**config.mk**
```make
export PLATFORM = asap7
export DESIGN_NAME = conv_pool_layer_ctrl
export DESIGN_NICKNAME = d
export VERILOG_FILES = /design/src/rtl/conv_layer_pkg.sv /design/src/rtl/conv_pool_layer_ctrl_pool.sv /design/src/rtl/conv_pool_layer_ctrl.sv
export SDC_FILE = /design/constraint.sdc
export NUM_CORES = 2
export LEC_CHECK = 0
export BUFFER_PORTS_ARGS = -buffer_cell BUFx4_ASAP7_75t_R
export CAP_MARGIN = 15
export CORE_AREA = 1 1 49.5 49.7
export CORNER = TC
export DETAILED_ROUTE_END_ITERATION = 8
export DIE_AREA = 0 0 50.5 50.7
export PLACE_DENSITY = 0.62
export SYNTH_ARGS = -nofsm -noshare
export SYNTH_HDL_FRONTEND = slang
export SYNTH_HIERARCHICAL = 1
export SYNTH_MINIMUM_KEEP_SIZE = 0
export SYNTH_SLANG_ARGS = --single-unit
```
**constraint.sdc**
```tcl
# times in ps, capacitances in fF
create_clock -name clk -period 958 [get_ports clk]
set_input_delay 95.8 -clock clk [delete_from_list [all_inputs] [get_ports clk]]
set_output_delay 95.8 -clock clk [all_outputs]
set_load 3 [all_outputs]
```
**src/rtl/conv_layer_pkg.sv**
```systemverilog
// Shared FSM state type, load timing constant and signed max helper for the
// conv/pool layer sequencer.
package conv_layer_pkg;

  typedef enum logic [2:0] {
    S_IDLE,
    S_LOAD,
    S_FETCH,
    S_ISSUE,
    S_DRAIN,
    S_DONE
  } state_t;

  localparam int LOAD_CYCLES = 2;
  localparam int MAX_W       = 64;

  // Callers sign-extend narrower words to MAX_W and take the low bits back.
  function automatic logic signed [MAX_W-1:0] smax(input logic signed [MAX_W-1:0] a,
                                                    input logic signed [MAX_W-1:0] b);
    return (a > b) ? a : b;
  endfunction

endpackage

```
**src/rtl/conv_pool_layer_ctrl_pool.sv**
```systemverilog
// Streaming group-of-POOL_N signed max reducer; out_vld pulses one cycle after
// the last member of each group arrives.
module pool_max_acc
  import conv_layer_pkg::*;
#(
  parameter int WIDTH  = 16,
  parameter int POOL_N = 4
) (
  input  logic             clk,
  input  logic             rst_n,
  input  logic             clr,
  input  logic             in_vld,
  input  logic [WIDTH-1:0] in_data,
  output logic             out_vld,
  output logic [WIDTH-1:0] out_data
);

  localparam int CW = (POOL_N > 1) ? $clog2(POOL_N) : 1;

  logic [CW-1:0]           cnt_q;
  logic signed [WIDTH-1:0] acc_q;
  logic signed [WIDTH-1:0] in_s;
  logic signed [WIDTH-1:0] mx;
  logic signed [MAX_W-1:0] max_w;

  assign in_s  = in_data;
  assign max_w = smax(MAX_W'(acc_q), MAX_W'(in_s));
  // The first member of a group seeds the accumulator regardless of its old value.
  assign mx    = (cnt_q == '0) ? in_s : max_w[WIDTH-1:0];

  always_ff @(posedge clk or negedge rst_n) begin
    if (!rst_n) begin
      cnt_q    <= '0;
      acc_q    <= '0;
      out_vld  <= 1'b0;
      out_data <= '0;
    end else begin
      out_vld <= 1'b0;
      if (clr) begin
        cnt_q <= '0;
      end else if (in_vld) begin
        if (cnt_q == CW'(POOL_N - 1)) begin
          cnt_q    <= '0;
          out_vld  <= 1'b1;
          out_data <= mx;
        end else begin
          cnt_q <= cnt_q + 1'b1;
          acc_q <= mx;
        end
      end
    end
  end

endmodule

```
**src/rtl/conv_pool_layer_ctrl.sv**
```systemverilog
// Layer sequencer: per kernel, fetch K-row windows, issue them to the calc unit,
// max-pool the results and write them to kernel-banked addresses.
// Define RELU_EN to clamp negative pooled values to zero before the write.
module conv_pool_layer_ctrl
  import conv_layer_pkg::*;
#(
  parameter int WIDTH       = 16,
  parameter int K           = 5,
  parameter int NUM_KERNELS = 6,
  parameter int WINDOWS     = 576,
  parameter int CALC_LAT    = 7,
  parameter int POOL_N      = 4,
  parameter int OUT_STRIDE  = 1024,
  parameter int ADDR_W      = 32
) (
  input  logic                           clk,
  input  logic                           rst_n,
  input  logic                           layer_en_i,
  output logic                           busy_o,
  output logic                           done_o,
  output logic [ADDR_W-1:0]              ker_idx_o,
  input  logic [K*K*WIDTH-1:0]           ker_data_i,
  input  logic [WIDTH-1:0]               bias_i,
  output logic                           rd_en_o,
  output logic [ADDR_W-1:0]              rd_win_o,
  output logic [ADDR_W-1:0]              rd_row_o,
  input  logic [K*WIDTH-1:0]             rd_data_i,
  output logic                           calc_valid_o,
  output logic [(2*K*K+1)*WIDTH-1:0]     calc_data_o,
  input  logic [WIDTH-1:0]               calc_result_i,
  output logic                           wr_en_o,
  output logic [ADDR_W-1:0]              wr_addr_o,
  output logic [WIDTH-1:0]               wr_data_o
);

  localparam int RW = K * WIDTH;
  localparam int KW = K * K * WIDTH;

  state_t              state_q, state_d;
  logic [ADDR_W-1:0]   ker_idx_q, win_cnt_q, row_cnt_q, out_cnt_q, load_cnt_q;
  logic [KW-1:0]       ker_q, win_q, win_next;
  logic [WIDTH-1:0]    bias_q;
  logic                rd_vld_p1;
  logic [ADDR_W-1:0]   row_p1;
  logic [CALC_LAT-1:0] vld_pipe;
  logic                load_entry;
  logic                pool_vld;
  logic [WIDTH-1:0]    pool_data;

  function automatic logic signed [WIDTH-1:0] relu(input logic signed [WIDTH-1:0] v);
`ifdef RELU_EN
    return v[WIDTH-1] ? '0 : v;
`else
    return v;
`endif
  endfunction

  always_comb begin
    state_d      = state_q;
    busy_o       = 1'b0;
    done_o       = 1'b0;
    rd_en_o      = 1'b0;
    calc_valid_o = 1'b0;
    case (state_q)
      S_IDLE:  if (layer_en_i) state_d = S_LOAD;
      S_LOAD: begin
        busy_o = 1'b1;
        if (load_cnt_q == ADDR_W'(LOAD_CYCLES - 1)) state_d = S_FETCH;
      end
      S_FETCH: begin
        busy_o  = 1'b1;
        rd_en_o = 1'b1;
        if (row_cnt_q == ADDR_W'(K - 1)) state_d = S_ISSUE;
      end
      S_ISSUE: begin
        busy_o       = 1'b1;
        calc_valid_o = 1'b1;
        state_d      = (win_cnt_q < ADDR_W'(WINDOWS - 1)) ? S_FETCH : S_DRAIN;
      end
      // The final pooled write is registered and leaves on the same cycle the
      // valid pipe runs empty, so exiting here never drops it.
      S_DRAIN: begin
        busy_o = 1'b1;
        if (vld_pipe == '0)
          state_d = (ker_idx_q < ADDR_W'(NUM_KERNELS - 1)) ? S_LOAD : S_DONE;
      end
      S_DONE: begin
        done_o  = 1'b1;
        state_d = S_IDLE;
      end
      default: state_d = S_IDLE;
    endcase
  end

  assign load_entry = (state_d == S_LOAD) && (state_q != S_LOAD);

  // The last row lands on the ISSUE cycle; merge it combinationally so the
  // issued window is complete.
  always_comb begin
    win_next = win_q;
    if (rd_vld_p1) win_next[(K - 1 - int'(row_p1)) * RW +: RW] = rd_data_i;
  end

  always_ff @(posedge clk or negedge rst_n) begin
    if (!rst_n) begin
      state_q    <= S_IDLE;
      ker_idx_q  <= '0;
      win_cnt_q  <= '0;
      row_cnt_q  <= '0;
      out_cnt_q  <= '0;
      load_cnt_q <= '0;
      ker_q      <= '0;
      bias_q     <= '0;
      win_q      <= '0;
      rd_vld_p1  <= 1'b0;
      row_p1     <= '0;
      vld_pipe   <= '0;
    end else begin
      state_q   <= state_d;
      // fetch -> window register stage
      rd_vld_p1 <= rd_en_o;
      row_p1    <= row_cnt_q;
      win_q     <= win_next;
      // issue -> result stage (CALC_LAT deep)
      vld_pipe  <= (vld_pipe << 1) | CALC_LAT'(calc_valid_o);
      case (state_q)
        S_IDLE:  if (layer_en_i) ker_idx_q <= '0;
        S_LOAD: begin
          load_cnt_q <= load_cnt_q + 1'b1;
          ker_q      <= ker_data_i;
          bias_q     <= bias_i;
          win_cnt_q  <= '0;
          row_cnt_q  <= '0;
        end
        S_FETCH: row_cnt_q <= (row_cnt_q == ADDR_W'(K - 1)) ? '0 : row_cnt_q + 1'b1;
        S_ISSUE: win_cnt_q <= win_cnt_q + 1'b1;
        S_DRAIN: if (state_d == S_LOAD) ker_idx_q <= ker_idx_q + 1'b1;
        default: ;
      endcase
      if (load_entry) begin
        load_cnt_q <= '0;
        out_cnt_q  <= '0;
      end else if (pool_vld) begin
        out_cnt_q <= out_cnt_q + 1'b1;
      end
    end
  end

  pool_max_acc #(
    .WIDTH  (WIDTH),
    .POOL_N (POOL_N)
  ) u_pool (
    .clk      (clk),
    .rst_n    (rst_n),
    .clr      (load_entry),
    .in_vld   (vld_pipe[CALC_LAT-1]),
    .in_data  (calc_result_i),
    .out_vld  (pool_vld),
    .out_data (pool_data)
  );

  assign ker_idx_o   = ker_idx_q;
  assign rd_win_o    = win_cnt_q;
  assign rd_row_o    = row_cnt_q;
  assign calc_data_o = {ker_q, win_next, bias_q};
  assign wr_en_o     = pool_vld;
  assign wr_addr_o   = ker_idx_q * ADDR_W'(OUT_STRIDE) + out_cnt_q;
  assign wr_data_o   = relu(pool_data);

endmodule

```
==> results by group <==
Synthesis
  – #FFs+latches synth: 1050
  – Average size of a mapped cell: 0.138 um2
  – Post-synth top flop: DFFASRHQNx1
  – Mapped Cells: between 6000 and 7000
  – Most common library cells after synthesis: DFFASRHQNx1 (1050), INVx1 (835), AO21x1 (664), AND2x2 (648), OA21x2 (448)
  – Cell variety after synth: 56
  – Top cell type's share of synthesized area: 44.1%
  – Async set-or-reset flop fraction in the synthesized netlist: 100%
  – Register area share after synthesis: 44.1%
  – Synth warnings: 33
  – Synth Cell Area: 902 um2
  – Cell taking the most area after synthesis: DFFASRHQNx1
  – Top-count cell post-synth: DFFASRHQNx1
  – Synth top area cells: DFFASRHQNx1 (44%), AO21x1 (6.4%), AND2x2 (6.3%), OA21x2 (5.1%), INVx1 (4.1%)

Worst hold path
  – HP Class: primary input to register

Global routing
  – First-pass GRT wire length: 45200 um
  – Largest net degree at the start of global routing: approximately 170
  – GRT Residual Overflow: 0
  – Vias in the first global route: 65606
  – All-Layer GR Usage: around 15%

Critical path
  – Worst-path maximum fanout: 29
  – CP Data Required Time: between 800 and 900 ps
  – Worst path buffer plus inverter count: 6
  – Worst path max stage delay: 78 ps
  – Crit start category: register
  – Most used cell along the critical path: OR4x1
  – Critical-path cell list: BUFx6f -> INVx1 -> AND5x1 -> OR4x1 -> NOR3x1 -> OR4x1 -> BUFx3 -> OA21x2 -> OR5x1 -> AO31x2 -> AO32x1 -> OR3x1 -> OR4x1 -> OR5x1 -> OR5x2 -> BUFx3 -> BUFx4f -> OR3x1 -> OA21x2 -> BUFx4
  – Slowest CP cell: OR5x2
  – Crit path max-delay family: simple AND/OR/NAND/NOR gates
  – Critical path type: register to output port
  – Critical path arrival: between 900 and 1000 ps
  – Crit. End Element: output port

Power
  – Max VDD drop: 4.67 mV
  – Pwr dens: 7280 mW/mm2
  – Final Power: 0.00846 W
  – LEAKAGE: slightly above 1000 nW

Timing
  – Rel. slew slack: -20.3%
  – Hold slack: 28.1 ps
  – Max frequency: 972 MHz
  – Worst setup margin: -70.8 ps
  – RSZ-0062 raised after global routing: true
  – Clock Skews: 14.1 ps
  – Final period util: 107%
  – Setup violators final: 400
  – Crit path time final: 1029 ps
  – Slew Limit Fails: roughly 120
  – Fin. Hold Viols: 0
  – Worst-Margin Slew: 385 ps

Drt
  – Drt total wl: 33300 um
  – Starting DRT DRC Count: approximately 2400
  – Routed vias/inst: 8.13
  – Post-route ant nets: 0
  – Via count: 76759
  – Wire length per cell: 3.53 um
  – DRC: 0
  – First drt pass iteration count: 8

Die
  – Core ar.: ~0.0024 mm2
  – Die Span Y: 50.7 um
  – DIE AREA: 0.00256 mm2
  – Initial core utilization: between 30% and 40%
  – IO Count: 1480
  – Rows: 180
  – Die Wd: between 50 and 60 um

Place
  – Dpl cell area: 0.00109 mm2
  – Setup WS pre-CTS: -7.73 ps
  – Detailed Place HPWL: 25600 um
  – Buffers on Ports: 1479
  – GP Congestion: 0.638

Cells and area
  – Fin nets: 9460
  – Share of layout cells above drive strength 1: 39.1%
  – Fill cell count: ~12000
  – Post-layout util: 49.4%
  – Final instance area: 0.00116 mm2
  – Antenna diodes: 0
  – P&R area growth vs syn: 28.9%
  – Register Area: 398 um2
  – Area of the multi-input gates: 433 um2

CTS
  – CTS H-tree lvls: 3
  – Clock transition at path regs: 18 ps
  – Clock Sinks: roughly 1100
  – Worst-Skew Late Latency: 102 ps
  – CTS tree: built
  – TritonCTS Buffers: 66
  – CTS Buffer Depth: 3
  – CTS root buf: BUFx16f

Run status
  – Outcome: complete, but fails checks
  – Failing checks: slew limit, setup timing

Job
  – Max Cap Viol: 0
-- layout make-up --
type	instances	share of cell area (%)
clock buffer	92	2.82
clock inverter	27	0.355
inverter	835	3.15
multi-input combinational	4159	37.2
sequential	1050	34.2
tap	451	1.13
tie	1050	3.95
timing repair buffer	1779	17.2
-- worst register-to-register path: stages (launching register included) --
cell and delay [ps]:
DFFASRHQNx1 75, AO21x2 41, AO21x2 33, NAND2x2 16, XNOR2x2 28, FAx1 29
OR2x2 33, AO21x1 22, OA211x2 48, OA211x2 45, OR3x1 42, AOI211x1 22
BUFx3 26, BUFx6f 17, AND4x1 30, AND5x1 41, AND5x1 45, OR5x1 39
BUFx3 31, OR4x2 32, BUFx12f 30, NOR2x2 21, BUFx6f 34, OAI21x1 22
BUFx3 22
-- flip-flops by register name (all words and copies together) (netlist names) --
| signal | count |
|---|---|
| rd_vld_p1 | 1 |
| rd_win_o | 32 |
| vld_pipe | 7 |
| bias_q | 16 |
| u_pool/out_data | 16 |
| out_cnt_q | 32 |
| u_pool/cnt_q | 2 |
| ker_q | 400 |
| win_q | 400 |
| row_p1 | 28 |
| ker_idx_o | 32 |
| load_cnt_q | 32 |
| rd_row_o | 32 |
| u_pool/acc_q | 16 |
| state_q | 3 |
| u_pool/out_vld | 1 |
-- metal layers --
| layer | GRT usage [%] | wire (um) | up-vias |
|---|---|---|---|
| M6 | 0.0502 | 30 | 9 |
| M5 | 7.32 | 2850 | 48 |
| M1 | - | - | 26162 |
| M2 | 30.7 | 10500 | 42264 |
| M3 | 26.5 | 14400 | 6925 |
| M4 | 8.76 | 5530 | 1351 |
| M7 | 0.106 | 31 | - |
-- per-stage QoR --
step           setup TNS (ps)  instances
6_report               -21006       9443
5_1_grt                -32169       9443
4_1_cts                -27548       9346
3_5_place_dp             -115       9180
3_3_place_gp            -56.8       9180
2_1_floorplan               0       7587
-- power breakdown --
part	internal (W)	total [W]	switching (W)
Clock	0.000782	0.00131	0.000524
Combinational	0.00235	0.00506	0.00271
Sequential	0.00189	0.00209	0.000203
Total	0.00502	0.00846	0.00344
-- logic make-up (layout without fill, tap and decap cells) --
family / after synthesis / after routing / synth area share, %
flops: 1050 / 1050 / 44.1
buf+inv: 1336 / 2733 / 8.46
simple gates: 2114 / 2122 / 21.5
fa+ha+maj: 24 / 24 / 0.382
compound gates: 1873 / 1873 / 23.0
xor+xnor: 140 / 140 / 2.49
other cells: 2 / 1050 / 0.00970
-- timing repair --
item / 4_1_cts / 5_1_grt
pin swaps: 62 / 143
gates resized for setup: 236 / 444
gates cloned: 14 / 21
setup endpoints to repair: 400 / 400
setup buffers: 30 / 71
hold endpoints to repair: 46 / 0
hold buffers: 3 / 0
-- cells in the final DEF, fill, tap and decap left out, types with 292 or more instances in the layout --
cell,netlist,final
BUFx4,0,1241
DFFASRHQNx1,1050,1050
TIEHIx1,2,1050
INVx1,835,832
AO21x1,664,660
AND2x2,648,647
OA21x2,448,448
OR3x1,335,331
BUFx6f,30,308
NAND2x1,335,292
-- final timing paths --
| path | slack [ps] | to | from | cells past startpoint |
|---|---|---|---|---|
| setup / recovery | -71 | calc_data_o[413] | row_p1[8]$_DFF_PN0_ | 20 |
| hold / removal | 28 | u_pool/acc_q[5]$_DFFE_PN0P_ | calc_result_i[5] | 2 |
| setup reg to reg | 110 | win_q[235]$_DFF_PN0_ | row_p1[0]$_DFF_PN0_ | 24 |
| hold reg to reg | 45 | vld_pipe[3]$_DFF_PN0_ | vld_pipe[2]$_DFF_PN0_ | 1 |
| max in group asynchronous | 617 | win_q[247]$_DFF_PN0_ | rst_n | 6 |
| min in group asynchronous | 32 | out_cnt_q[24]$_DFFE_PN0P_ | rst_n | 3 |
(Power assumes the default switching activity.)
